$ cat src/rtl/quad_gate_pkg.sv
// Shared types and the expected-gate-function helper for the quad 2-input gate tester.
package quad_gate_pkg;

  typedef enum logic [2:0] {
    ST_IDLE,
    ST_DRIVE,
    ST_SETTLE,
    ST_CHECK,
    ST_DONE
  } state_t;

  localparam logic [1:0] OP_AND  = 2'd0;
  localparam logic [1:0] OP_OR   = 2'd1;
  localparam logic [1:0] OP_XOR  = 2'd2;
  localparam logic [1:0] OP_NAND = 2'd3;

  function automatic logic [3:0] gate_fn(input logic [1:0] op, input logic [3:0] a,
                                         input logic [3:0] b);
    logic [3:0] y;
    case (op)
      OP_AND:  y = a & b;
      OP_OR:   y = a | b;
      OP_XOR:  y = a ^ b;
      OP_NAND: y = ~(a & b);
      default: y = a & b;
    endcase
    return y;
  endfunction

endpackage

$ cat src/rtl/quad_gate_tester_sync2.sv
// Two-flop synchronizer for the asynchronous gate outputs coming back from the chip under test.
module sync2 #(
  parameter int WIDTH = 4
) (
  input  logic             clock,
  input  logic             reset,
  input  logic [WIDTH-1:0] d,
  output logic [WIDTH-1:0] q
);

  logic [WIDTH-1:0] meta_d, meta_q;
  logic [WIDTH-1:0] sync_d, sync_q;

  always_comb begin
    meta_d = d;
    sync_d = meta_q;
  end

  always_ff @(posedge clock) begin
    if (reset) begin
      meta_q <= '0;
      sync_q <= '0;
    end else begin
      meta_q <= meta_d;
      sync_q <= sync_d;
    end
  end

  assign q = sync_q;

endmodule

$ cat src/rtl/quad_gate_tester.sv
// Exhaustive 256-vector sequencer for a quad 2-input gate chip: drive, settle, check, report.
module quad_gate_tester
  import quad_gate_pkg::*;
#(
  parameter int SETTLE_CYCLES = 4,
  parameter int GATE_OP       = 0
) (
  input  logic       clock,
  input  logic       reset,
  input  logic       start,
  output logic       busy,
  output logic       done,
  output logic       pass,
  output logic [8:0] err_count,
  output logic [7:0] first_fail_vec,
  output logic [3:0] first_fail_gate,
  output logic [3:0] dut_a,
  output logic [3:0] dut_b,
  input  logic [3:0] dut_y
);

  if (SETTLE_CYCLES < 3 || SETTLE_CYCLES > 255) begin : g_bad_settle
    $error("quad_gate_tester: SETTLE_CYCLES must be within 3..255");
  end
  if (GATE_OP < 0 || GATE_OP > 3) begin : g_bad_op
    $error("quad_gate_tester: GATE_OP must be within 0..3");
  end

  localparam logic [7:0] SETTLE_LOAD = 8'(SETTLE_CYCLES - 1);
  localparam logic [1:0] OP_SEL      = 2'(GATE_OP);

  logic [3:0] sync_y;

  sync2 #(.WIDTH(4)) u_sync_y (
    .clock (clock),
    .reset (reset),
    .d     (dut_y),
    .q     (sync_y)
  );

  state_t     state_d, state_q;
  logic [7:0] vec_d, vec_q;
  logic [7:0] settle_d, settle_q;
  logic       fail_flag_d, fail_flag_q;
  logic       busy_d, busy_q;
  logic       done_d, done_q;
  logic       pass_d, pass_q;
  logic [8:0] err_count_d, err_count_q;
  logic [7:0] ffv_d, ffv_q;
  logic [3:0] ffg_d, ffg_q;
  logic [3:0] dut_a_d, dut_a_q;
  logic [3:0] dut_b_d, dut_b_q;
  logic [3:0] mism;

  // Compare against the inputs actually on the pins, not the vector counter.
  assign mism = sync_y ^ gate_fn(OP_SEL, dut_a_q, dut_b_q);

  always_comb begin
    state_d     = state_q;
    vec_d       = vec_q;
    settle_d    = settle_q;
    fail_flag_d = fail_flag_q;
    busy_d      = busy_q;
    done_d      = done_q;
    pass_d      = pass_q;
    err_count_d = err_count_q;
    ffv_d       = ffv_q;
    ffg_d       = ffg_q;
    dut_a_d     = dut_a_q;
    dut_b_d     = dut_b_q;
    case (state_q)
      ST_IDLE, ST_DONE: begin
        if (start) begin
          err_count_d = '0;
          ffv_d       = '0;
          ffg_d       = '0;
          fail_flag_d = 1'b0;
          vec_d       = '0;
          busy_d      = 1'b1;
          done_d      = 1'b0;
          pass_d      = 1'b0;
          state_d     = ST_DRIVE;
        end
      end
      ST_DRIVE: begin
        dut_a_d  = vec_q[3:0];
        dut_b_d  = vec_q[7:4];
        settle_d = SETTLE_LOAD;
        state_d  = ST_SETTLE;
      end
      ST_SETTLE: begin
        if (settle_q == 8'd0) begin
          state_d = ST_CHECK;
        end else begin
          settle_d = settle_q - 8'd1;
        end
      end
      ST_CHECK: begin
        if (mism != 4'd0) begin
          err_count_d = err_count_q + 9'd1;
          if (!fail_flag_q) begin
            ffv_d       = vec_q;
            ffg_d       = mism;
            fail_flag_d = 1'b1;
          end
        end
        if (vec_q == 8'hFF) begin
          busy_d  = 1'b0;
          done_d  = 1'b1;
          pass_d  = (err_count_q == 9'd0) && (mism == 4'd0);
          state_d = ST_DONE;
        end else begin
          vec_d   = vec_q + 8'd1;
          state_d = ST_DRIVE;
        end
      end
      default: state_d = ST_IDLE;
    endcase
  end

  always_ff @(posedge clock) begin
    if (reset) begin
      state_q     <= ST_IDLE;
      vec_q       <= '0;
      settle_q    <= '0;
      fail_flag_q <= 1'b0;
      busy_q      <= 1'b0;
      done_q      <= 1'b0;
      pass_q      <= 1'b0;
      err_count_q <= '0;
      ffv_q       <= '0;
      ffg_q       <= '0;
      dut_a_q     <= '0;
      dut_b_q     <= '0;
    end else begin
      state_q     <= state_d;
      vec_q       <= vec_d;
      settle_q    <= settle_d;
      fail_flag_q <= fail_flag_d;
      busy_q      <= busy_d;
      done_q      <= done_d;
      pass_q      <= pass_d;
      err_count_q <= err_count_d;
      ffv_q       <= ffv_d;
      ffg_q       <= ffg_d;
      dut_a_q     <= dut_a_d;
      dut_b_q     <= dut_b_d;
    end
  end

  assign busy            = busy_q;
  assign done            = done_q;
  assign pass            = pass_q;
  assign err_count       = err_count_q;
  assign first_fail_vec  = ffv_q;
  assign first_fail_gate = ffg_q;
  assign dut_a           = dut_a_q;
  assign dut_b           = dut_b_q;

endmodule

$ cat config.mk
export PLATFORM = ihp-sg13g2
export DESIGN_NAME = quad_gate_tester
export DESIGN_NICKNAME = d
export VERILOG_FILES = /design/src/rtl/quad_gate_pkg.sv /design/src/rtl/quad_gate_tester_sync2.sv /design/src/rtl/quad_gate_tester.sv
export SDC_FILE = /design/constraint.sdc
export NUM_CORES = 1
export LEC_CHECK = 0
export ABC_AREA = 1
export CAP_MARGIN = 20
export CELL_PAD_IN_SITES_DETAIL_PLACEMENT = 1
export CELL_PAD_IN_SITES_GLOBAL_PLACEMENT = 2
export CORE_UTILIZATION = 44
export CTS_BUF_LIST = sg13g2_buf_2 sg13g2_buf_4 sg13g2_buf_8
export DETAILED_ROUTE_END_ITERATION = 12
export DONT_BUFFER_PORTS = 1
export PLACE_DENSITY = 0.95
export SLEW_MARGIN = 20
export SYNTH_ARGS = -nofsm -noshare
export SYNTH_HDL_FRONTEND = slang
export SYNTH_HIERARCHICAL = 1
export SYNTH_SLANG_ARGS = --single-unit
$ cat constraint.sdc
create_clock -name clock -period 2.3 [get_ports clock]
set_input_delay 0.23 -clock clock [delete_from_list [all_inputs] [get_ports clock]]
set_output_delay 0.23 -clock clock [all_outputs]
set_load 0.005 [all_outputs]
Word level (Yosys, flattened, before mapping)
Index checks and enable logic that the tools add are counted.

Flip-flop bits (word level): 60. Bits of input ports: 7. Output and inout port bits: 32. Word-level logic and storage cells: 75.

$add $sub $neg: 3. Eq/ne operators: 12. Mux-type cells: 29. Bitwise operators: 2. Reductions and logical operators: 15.

Operator list (count): one-hot mux 8 bit (2 select lines) (3); two-way mux 8 bit (5); two-way mux 9 bit (2); one-hot mux 9 bit (2 select lines) (1); inequality test 2 bit (second input constant) (7); two-way mux 4 bit (3); one-hot mux 3 bit (4 select lines) (1); adder 9 x 1 -> 9 bit (second input constant) (1); zero test 9 bit (1); two-way mux 3 bit (3); AND reduction 3 bit (3); adder 8 x 1 -> 8 bit (second input constant) (1); equality test 8 bit (second input constant) (1); zero test 8 bit (1); one-hot mux 1 bit (2 select lines) (4); one-hot mux 4 bit (2 select lines) (1); subtractor 8 x 1 -> 8 bit (second input constant) (1); equality test 3 x 2 -> 1 bit (second input constant) (2); two-way mux 1 bit (6); bitwise AND 4 bit (1); zero test 4 bit (1); AND reduction 2 bit (2); AND reduction 4 bit (1); nonzero test 2 bit (2); 7 further kinds (7).

Longest topological paths before layout
Gate-level depths: netlist of the first run.

Depth in word-level cells: 6. Gate-level depth with buffers: 11. Depth with buffers taken out: 10.

Hierarchy
The synthesis of the first run kept the hierarchy.

By module, submodules not included: quad_gate_tester (times used 1, cells an instance 346, area an instance 5029.3 µm², sequential area each 2547.4 µm²); sync2 (times used 1, cells an instance 25, area an instance 500.8 µm², sequential area each 391.9 µm²).

Worst setup path before layout of the first run
Ideal clock, no wire load.

Path kind: reg-to-reg. Start point: reg err_count_q[0] (netlist: err_count[0]). End point: reg err_count_q[8] (netlist: err_count[8]). Period minus slack after synthesis: 1.102 ns. Arrival time: 0.981 ns. Slack: 1.198 ns. Cell stages (with the launch flop): 9. Required time: 2.180 ns. Path through: dfrbpq_1 -> nand3_1 -> nor2_1 -> nand3_1 -> nor3_1 -> nand2_1 -> nand2_1 -> nand2_1 -> nor2_1.

Cells in the longest elaborated chain, start to end: 3.

Ends and longest elaborated chain: start, declared (line quad_gate_tester.sv:48) `logic [8:0] err_count_d, err_count_q;`; start signal, assigned (line quad_gate_tester.sv:143) `err_count_q <= err_count_d;`; adder 9 x 1 -> 9 bit (line quad_gate_tester.sv:100) `err_count_d = err_count_q + 9'd1;`; two-way mux 9 bit (line quad_gate_tester.sv:99) `if (mism != 4'd0) begin`; one-hot mux 9 bit (2 select lines) (line quad_gate_tester.sv:71) `case (state_q)`.

Every way passes these cells. The select of a mux whose other input is x is not followed. A chain may end at the register's enable or synchronous reset.

Worst setup path in the final report of the first run
Start point: reg state_q[0]. End point: reg ffg_q[0] (netlist: first_fail_gate[0]).

Cells in the longest elaborated chain, start to end: 4. Elaborated cells on any way between the ends: 10.

Ends and longest elaborated chain: start, declared (line quad_gate_tester.sv:41) `state_t state_d, state_q;`; start signal, assigned (line quad_gate_tester.sv:136) `state_q <= state_d;`; equality test 3 bit or zero test 3 bit (tied branches) (line quad_gate_tester.sv:71); OR reduction 2 bit (line quad_gate_tester.sv:71); inequality test 2 bit (no source line) or nonzero test 2 bit (tied branches); AND reduction 4 bit (no source line); end signal, assigned (line quad_gate_tester.sv:145) `ffg_q <= ffg_d;`; end, declared (line quad_gate_tester.sv:50) `logic [3:0] ffg_d, ffg_q;`.

Parallel ways exist; a longest one is shown, timed or not.

==> results of run 1 <==
area by class of cell:
class,instances,share of cell area (%)
timing repair buffer,23,3.29
clock inverter,4,0.338
sequential,60,45.6
multi-input combinational,249,33.7
clock buffer,17,6.08
inverter,47,4.19
tie,60,6.75
where the power goes:
| part | total, mW | internal (mW) | switching [mW] |
|---|---|---|---|
| Clock | 0.833 | 0.529 | 0.304 |
| Sequential | 1.70 | 1.62 | 0.0785 |
| Combinational | 0.502 | 0.175 | 0.327 |
logic make-up (layout without fill, tap and decap cells):
| group | Yosys count | after routing | share of synthesized area (%) |
|---|---|---|---|
| AO/OA/AOI/OAI | 60 | 60 | 10.1 |
| XOR/XNOR | 10 | 10 | 2.62 |
| buffers and inverters | 60 | 91 | 7.25 |
| flip-flops | 60 | 60 | 53.2 |
| other | 2 | 60 | 0.262 |
| AND/OR/NAND/NOR | 179 | 179 | 26.6 |
cell usage after synthesis, types with 2 or more instances:
| master | n | area share, % |
|---|---|---|
| a21o_1 | 2 | 0.46 |
| a21oi_1 | 32 | 5.2 |
| a22oi_1 | 5 | 0.98 |
| buf_1 | 9 | 1.2 |
| buf_2 | 2 | 0.33 |
| buf_8 | 2 | 0.85 |
| dfrbpq_1 | 60 | 53 |
| inv_1 | 43 | 4.2 |
| inv_2 | 2 | 0.26 |
| inv_4 | 2 | 0.39 |
| nand2_1 | 63 | 8.3 |
| nand2_2 | 13 | 2.6 |
| nand2b_1 | 6 | 0.98 |
| nand3_1 | 19 | 3.1 |
| nor2_1 | 57 | 7.5 |
| nor2_2 | 5 | 0.98 |
| nor2b_1 | 2 | 0.33 |
| nor3_1 | 7 | 1.1 |
| nor3_2 | 3 | 0.89 |
| o21ai_1 | 21 | 3.4 |
| tiehi | 2 | 0.26 |
| xnor2_1 | 9 | 2.4 |
how the worst min path moves through the flow:
stage | end | cells after the start | slack [ps] | start
after global placement | u_sync_y/q[3] | 2 | 240 | u_sync_y/meta_q[3]
after floorplan | u_sync_y/q[0] | 2 | 240 | u_sync_y/meta_q[0]
after global routing | vec_q[6] | 2 | 0.4 | reset
after detailed placement | u_sync_y/q[3] | 2 | 240 | u_sync_y/meta_q[3]
final | vec_q[6] | 2 | 20 | reset
after CTS | vec_q[6] | 2 | 10 | reset
sequential cells by signal, indices dropped and copies added, names as in the netlist:
signal           cells
busy                 1
settle_q             8
done                 1
err_count            9
u_sync_y/meta_q      4
first_fail_vec       8
state_q              3
u_sync_y/q           4
dut_b                4
first_fail_gate      4
pass                 1
fail_flag_q          1
dut_a                4
vec_q                8
routing by layer:
layer   vias up  part of all wire (%)  routed length [microns]
Metal5        -                     0                        0
Metal4        0                   1.1                      107
Metal3       22                    41                     4210
Metal2     1080                    57                     5830
Metal1     1341                     -                        -
worst reg2reg max path: cells and delay by family (launching register included):
| kind | cells | stage delay (ps) |
|---|---|---|
| buffers and inverters | 3 | 350 |
| DFF | 1 | 200 |
| and+or+nand+nor | 8 | 880 |
per-stage QoR:
step                worst slack [ps]  power (mW)  instances  utilization, %
floorplan                       1200        2.11        429               -
global placement                 824        2.19        430            48.3
detailed placement               748        2.21        430            48.3
CTS                              737        3.06        456            52.3
global route                     557        3.21        460            52.6
finish                           742        3.04        460            52.6
==> summary.txt, run 1 <==
vias in the first global route: 2598
maximum ir drop on the vdd rail: 7430 uV
worst reg2reg path depth: 11
multi-input logic area: 0.00218 sq mm
setup violators final: 0
synth warn: 4
Placed Area: 0.00592 sq mm
largest net degree at the start of global routing: 28
CP bufs+invs: 3
io pins: 39
actual slew at the worst max-slew pin: 324 ps
RSZ-0062 raised after global routing: false
PostCTS Resize Cnt: 0
worst-path cell chain: inv_2 -> nor3_2 -> inv_2 -> nor2_2 -> nand3_1 -> nand2_2 -> nor2b_2 -> buf_1 -> nand2_2 -> nand2_1 -> nor2_1
die area: 0.0216 sq mm
instance count on the critical path: 11
flop-to-flop setup slack: 740 ps
Power Density: 471 mW/mm^2
CP arrival: 1770 ps
Sink Count: 60
share of post-route cells with drive strength above 1: 9.35%
FP Rows: 29
Port Buf Inserts: 0
ant diodes: 0
GR Util Metal4: 0%
worst flop-to-flop path startpoint: state_q[0]
crit path from: state_q[0]
area grow syn2layout: 16.6%
TritonCTS Buffers: 17
Initial DRT Pass Iterations: 4
worst skew pair latency: 330 ps
H-tree depth: 4
Global Route Metal3 Usage: 10.1%
peak fanout along the critical path: 8
Post-Synthesis Cells: 371
die width: 147 microns
CP required: 2510 ps
Tapcells: 0
Slowest-stage cell, CP: nor3_2
clk buf depth: 2
Tmin final: 1560 ps
most frequent cells in the layout: nand2_1, dfrbpq_1, tiehi, nor2_1, inv_1
Final #Nets: 465
post-synthesis register bit count: 60
first-pass GRT wire length: 16500 microns
Min Hold Slack: 15.9 ps
Worst path top cell family by delay: simple AND/OR/NAND/NOR gates
Crit Path Category: reg2reg
CTS tree: built
Syn Area/Cell: 14.9 sq um
FF-to-FF End: first_fail_gate[0]
Setup crit end: first_fail_gate[0]
Layout Skew: 3.30 ps
Tcrit/Tclk final: 67.7%
vias per cell: 5.31
register area: 0.00294 sq mm
CP max stage delay: 220 ps
Cell variety after synth: 27
Hold Buf Count CTS: 5
sequential-to-total area share from yosys stat: 53.2%
CP endpoint kind: flop
antenna violations before repair: 0
Metal2 GRT Util: 18.3%
global-route usage over all layers: 6.85%
DR WL/cell: 22.1 microns
Core Area: 0.0123 sq mm
Synth Cell Area: 0.00553 sq mm
Final Max Tran Viols: 0
Post-Route WL: 10100 microns
hold crit path type: in2reg
Max Cap Viol: 0
status: finished with violations
post-route setup TNS: 0 ps
ys flop type: dfrbpq_1
most common cell after layout, fill and taps aside: nand2_1
failing checks: fanout limit
max-fanout violation count: 1
Fill cells: 877
Root Buffer: buf_4
leakage power: 342 nW
Placer Congestion: 0.476
Vias: 2443
Fmax achieved: 642 MHz
antenna viol nets, final: 0
post-route cell area: 0.00645 sq mm
Slew Limit Headroom: 87.1%
Starting Density: 45.1%
CP Launch Type: flop
gr ovfl total: 0
DPL Wire Length: 7610 microns
setup bufs post-CTS: 0
Die Height: 147 microns
clock slew at reported path FFs: 30 ps
most used routing layer: Metal2
Starting DRT DRC Count: 147
Final Hold Fails: 0
DRC: 0
Power figures use the tool's default switching activity.
==> inputs of run 2 (changes only) <==
--- a/config.mk
+++ b/config.mk
@@ -5,15 +5,15 @@
 export SDC_FILE = /design/constraint.sdc
 export NUM_CORES = 1
 export LEC_CHECK = 0
-export ABC_AREA = 1
+export ABC_AREA = 0
 export CAP_MARGIN = 20
 export CELL_PAD_IN_SITES_DETAIL_PLACEMENT = 1
 export CELL_PAD_IN_SITES_GLOBAL_PLACEMENT = 2
-export CORE_UTILIZATION = 44
+export CORE_UTILIZATION = 43
 export CTS_BUF_LIST = sg13g2_buf_2 sg13g2_buf_4 sg13g2_buf_8
 export DETAILED_ROUTE_END_ITERATION = 12
 export DONT_BUFFER_PORTS = 1
-export PLACE_DENSITY = 0.95
+export PLACE_DENSITY = 0.9
 export SLEW_MARGIN = 20
 export SYNTH_ARGS = -nofsm -noshare
 export SYNTH_HDL_FRONTEND = slang
==> constraint.sdc (replaced) <==
create_clock -name clock -period 1.45 [get_ports clock]
set_input_delay 0.145 -clock clock [delete_from_list [all_inputs] [get_ports clock]]
set_output_delay 0.145 -clock clock [all_outputs]
set_load 0.005 [all_outputs]
==> run 2 against run 1 <==
Net effect: routed wire length rose by 6.9%; clock power rose by 60%; first-iteration DRC count fell by 41%; clock-buffer cell count did not move; utilization barely moved; critical path type unchanged; largest cell class unchanged; combinational power fell by 53%; hold slack got worse by 4.2 ps; register-to-register slack got worse by 610 ps; maximum frequency rose by 18%; the flow still finishes with violations (fanout limit).
==> summary.txt, run 2 <==
area fraction in and, or, nand and nor cells after synthesis: 28.6%
Setup WS pre-CTS: 165 ps
H-tree depth: 4
Final Hold Fails: 0
peak fanout along the critical path: 7
antenna violations before repair: 0
post-route setup TNS: 0 ps
Placer Congestion: 0.470
setup bufs post-CTS: 0
Tapcells: 0
Post-Route WL: 10800 microns
routed wl Metal3: 4640 microns
largest family of logic cells by synthesized area: simple AND/OR/NAND/NOR gates
gr ovfl total: 0
Crit Path Category: reg2reg
Final #Nets: 427
status: finished with violations
ys flop type: dfrbpq_1
Tot Pwr: 3.87 mW
post-synthesis register bit count: 60
hold crit path type: in2reg
wire length on Metal4: 179 microns
TritonCTS Buffers: 17
Die Height: 149 microns
worst skew pair latency: 330 ps
CP arrival: 1530 ps
ant diodes: 0
Vias: 2432
Layout Skew: 4.87 ps
Slew Limit Headroom: 87.2%
Root Buffer: buf_4
Comb pwr share: 6.1%
max-fanout violation count: 1
largest net degree at the start of global routing: 41
Synth top cells by count: dfrbpq_1, nand2_1, and2_1, a21oi_1, nand3_1
multi-input logic area: 0.00239 sq mm
clk buf depth: 2
Syn Area/Cell: 16.8 sq um
vias per cell: 5.76
most numerous cell in the Yosys netlist: dfrbpq_1
Core Area: 0.0124 sq mm
Finished Layout Cells: 422
post-route cell area: 0.00652 sq mm
Int Power: 3.20 mW
largest area contributor in the netlist: dfrbpq_1
Tmin final: 1320 ps
first-pass GRT wire length: 17100 microns
area grow syn2layout: 17.5%
Compound-Gate Fraction of Synth Area: 8.17%
Max Cap Viol: 0
setup violators final: 0
Power Density: 593 mW/mm^2
Metal2 wire length: 6030 microns
Clock power frac: 34.4%
Cell variety after synth: 33
Fmax achieved: 760 MHz
io pins: 39
DPL Wire Length: 7620 microns
CP Launch Type: flop
DR WL/cell: 25.7 microns
Initial DRT Pass Iterations: 4
register area: 0.00294 sq mm
maximum ir drop on the vdd rail: 8830 uV
synth warn: 4
Final Max Tran Viols: 0
Placed Area: 0.00595 sq mm
share of post-route cells with drive strength above 1: 5.21%
post-synthesis xor/xnor area fraction: 2.09%
Switching Share: 17.3%
sequential-to-total area share from yosys stat: 52.9%
top cell type's share of synthesized area: 52.9%
Reg power frac: 59.6%
leakage power: 357 nW
Starting DRT DRC Count: 87
Port Buf Inserts: 0
failing checks: fanout limit
mux contribution to synthesized area: 4.25%
main area contributors after synthesis: dfrbpq_1, and2_1, nand2_1
CP endpoint kind: flop
most frequent cells in the layout: dfrbpq_1, tiehi, nand2_1, and2_1, a21oi_1
Sink Count: 60
Starting Density: 44.7%
die area: 0.0221 sq mm
Fill cells: 840
FP Rows: 29
Tcrit/Tclk final: 90.7%
vias in the first global route: 2593
actual slew at the worst max-slew pin: 321 ps
max reg flops: 9
die width: 149 microns
antenna viol nets, final: 0
CTS tree: built
Synth Cell Area: 0.00555 sq mm
Placed Cells: 388
Post-Synthesis Cells: 331
setup ws final: 134 ps
global-route usage over all layers: 7.07%
CP required: 1670 ps
RSZ-0062 raised after global routing: false
DRC: 0
Psw: 0.670 mW
clock slew at reported path FFs: 30 ps
==> run 2: what timing repair did <==
item | CTS | global route
hold buffers | 7 | 0
gates resized for setup | 0 | 0
hold endpoints to repair | 40 | 0
==> run 2: power groups by stage <==
stage,Sequential (mW),Combinational [mW],Clock [mW]
after CTS,2.30,0.232,1.35
after detailed placement,2.33,0.207,0
final,2.30,0.234,1.33
after global placement,2.33,0.203,0
after global routing,2.31,0.269,1.43
after floorplan,2.32,0.168,0
==> run 2: cell families after synthesis <==
family | count (synthesis)
buf+inv | 28
simple gates | 175
other cells | 2
mux | 13
flops | 60
compound gates | 45
xor+xnor | 8
==> run 2: worst max-delay path, cell delays in order, from the launching register on <==
cell and delay, ps:
dfrbpq_1 250, nor2b_2 160, and2_1 150, buf_1 170
buf_1 140, nand4_1 170, mux2_1 170
==> run 2: area by class of cell <==
cell class / count / area share (%)
clock buffers: 17 / 6.01
clock inverters: 4 / 0.334
inverters: 10 / 0.834
multi-input cells: 241 / 36.7
repair buffers: 30 / 4.42
flip-flops and latches: 60 / 45.1
tie cells: 60 / 6.67
==> run 2: stage by stage <==
| stage | hold slack, ps | util, % |
|---|---|---|
| 2_1_floorplan | 198 | - |
| 3_3_place_gp | 215 | 47.9 |
| 3_5_place_dp | 217 | 47.9 |
| 4_1_cts | 4.43 | 52.2 |
| 5_1_grt | 12.0 | 52.5 |
| 6_report | 11.7 | 52.5 |
==> run 2: worst paths after layout <==
check             cells after the start            end          startpoint  slack, ps
hold reg to reg                       1  u_sync_y/q[2]  u_sync_y/meta_q[2]        260
setup reg to reg                      6   err_count[3]          state_q[0]        130
setup / recovery                      6   err_count[3]          state_q[0]        130
hold / removal                        3   err_count[6]               reset         10
==> run 2: per-layer routing <==
metal / global-route usage (%) / vias to the layer above / part of all wire [%]
Metal2: 18.3 / 1092 / 56
Metal3: 10.8 / 34 / 43
Metal5: 0 / - / 0
Metal1: - / 1306 / -
Metal4: 0 / 0 / 1.7
==> inputs of run 3 (changes only) <==
--- a/config.mk
+++ b/config.mk
@@ -6,13 +6,13 @@
 export NUM_CORES = 1
 export LEC_CHECK = 0
 export ABC_AREA = 0
+export BUFFER_PORTS_ARGS = -buffer_cell sg13g2_buf_2
 export CAP_MARGIN = 20
 export CELL_PAD_IN_SITES_DETAIL_PLACEMENT = 1
 export CELL_PAD_IN_SITES_GLOBAL_PLACEMENT = 2
-export CORE_UTILIZATION = 43
+export CORE_UTILIZATION = 40
 export CTS_BUF_LIST = sg13g2_buf_2 sg13g2_buf_4 sg13g2_buf_8
 export DETAILED_ROUTE_END_ITERATION = 12
-export DONT_BUFFER_PORTS = 1
 export PLACE_DENSITY = 0.9
 export SLEW_MARGIN = 20
 export SYNTH_ARGS = -nofsm -noshare
==> run 3 against run 2 <==
Net effect: the run still ends with fanout limit unresolved; critical path depth shrank 1; clock power barely moved; combinational power is 6% higher; clock-buffer cell count did not move; worst setup slack better by 10 ps; critical endpoint is now first_fail_vec[5]; non-clock buffer count increased by 42; largest cell class unchanged; global-route usage decreased by 0.26 points; utilization shrank 0.67 points; first-iteration DRC count grew 39%; sequential power hardly changed; routed wire length is 0.40% higher.
==> summary.txt, run 3 (same netlist as run 2, synthesis figures left out) <==
status: finished with violations
failing checks: fanout limit
largest net degree at the start of global routing: 17
CP Launch Type: flop
io pins: 39
vias in the first global route: 2823
Final #Nets: 469
CP arrival: 1520 ps
actual slew at the worst max-slew pin: 363 ps
Starting Density: 41.8%
Tmin final: 1310 ps
Final Hold Fails: 0
Root Buffer: buf_4
Core Area: 0.0133 sq mm
Layout Skew: 3.48 ps
DR WL/cell: 23.5 microns
clk buf depth: 2
Tapcells: 0
maximum ir drop on the vdd rail: 7680 uV
Sink Count: 60
ant diodes: 0
first-pass GRT wire length: 17900 microns
TritonCTS Buffers: 17
Die Height: 153 microns
Post-Route WL: 10900 microns
area grow syn2layout: 24.1%
DRC: 0
setup violators final: 0
Port Buf Inserts: 38
PostCTS Resize Cnt: 0
Vias: 2577
Max Cap Viol: 0
Fmax achieved: 766 MHz
antenna viol nets, final: 0
Initial DRT Pass Iterations: 4
Tcrit/Tclk final: 90.0%
share of post-route cells with drive strength above 1: 13.4%
Starting DRT DRC Count: 121
CTS tree: built
Crit Path Category: reg2reg
Setup WS pre-CTS: 154 ps
leakage power: 384 nW
CP endpoint kind: flop
DPL Wire Length: 8390 microns
Power Density: 563 mW/mm^2
gr ovfl total: 0
most frequent cells in the layout: dfrbpq_1, tiehi, buf_2, nand2_1, and2_1
vias per cell: 5.55
FP Rows: 30
Min Hold Slack: 53.5 ps
clock slew at reported path FFs: 30 ps
antenna violations before repair: 0
max-fanout violation count: 1
Placer Congestion: 0.477
die width: 153 microns
post-route setup TNS: 0 ps
max reg flops: 9
die area: 0.0234 sq mm
setup ws final: 144 ps
Final Max Tran Viols: 0
CP required: 1660 ps
worst skew pair latency: 330 ps
global-route usage over all layers: 6.81%
RSZ-0062 raised after global routing: false
peak fanout along the critical path: 8
Slew Limit Headroom: 85.5%
H-tree depth: 4
hold crit path type: in2reg
==> run 3: power breakdown <==
part           internal (mW)  switching (mW)
Combinational         0.0863           0.163
Sequential              2.28          0.0213
Clock                  0.838           0.490
==> run 3: layout make-up <==
type | count | area (sq um)
sequential | 60 | 2940
tie | 60 | 435
clock buffer | 17 | 392
timing repair buffer | 72 | 653
clock inverter | 4 | 21.8
fill | 942 | 6390
multi-input combinational | 241 | 2390
inverter | 10 | 54.4
==> run 3: per-layer routing <==
layer	track usage, %	up-vias	wire, microns
Metal5	0	-	0
Metal4	0	0	100
Metal3	10.8	34	4890
Metal2	17.2	1155	5910
Metal1	-	1388	-
==> run 3: worst paths after layout <==
kind                                         start                end  slack (ps)  depth (start not counted)
worst min-delay path                         start         state_q[2]          50                          4
worst min register to register  u_sync_y/meta_q[2]      u_sync_y/q[2]         260                          1
worst max register to register          state_q[0]  first_fail_vec[5]         140                          5
worst max-delay path                    state_q[0]  first_fail_vec[5]         140                          5
==> run 3: worst max-delay path, stage by stage, from the launching register on <==
cell,delay (ps)
dfrbpq_1,240
nor2b_2,160
and2_1,200
nand3b_1,260
buf_4,170
mux2_1,140
==> run 3: stage by stage <==
| step | cell area [sq um] | total power [mW] | utilization [%] | cells |
|---|---|---|---|---|
| CTS | 6870 | 3.91 | 51.7 | 463 |
| detailed placement | 6390 | 2.56 | 48.1 | 438 |
| global placement | 6390 | 2.56 | 48.1 | 438 |
| global route | 6890 | 4.04 | 51.9 | 464 |
| floorplan | 5970 | 2.49 | - | 389 |
| finish | 6890 | 3.88 | 51.9 | 464 |
==> run 3: what timing repair did <==
action	CTS	global route
setup buffers	0	0
endpoints found under the hold margin	4	1
hold buffers	4	1
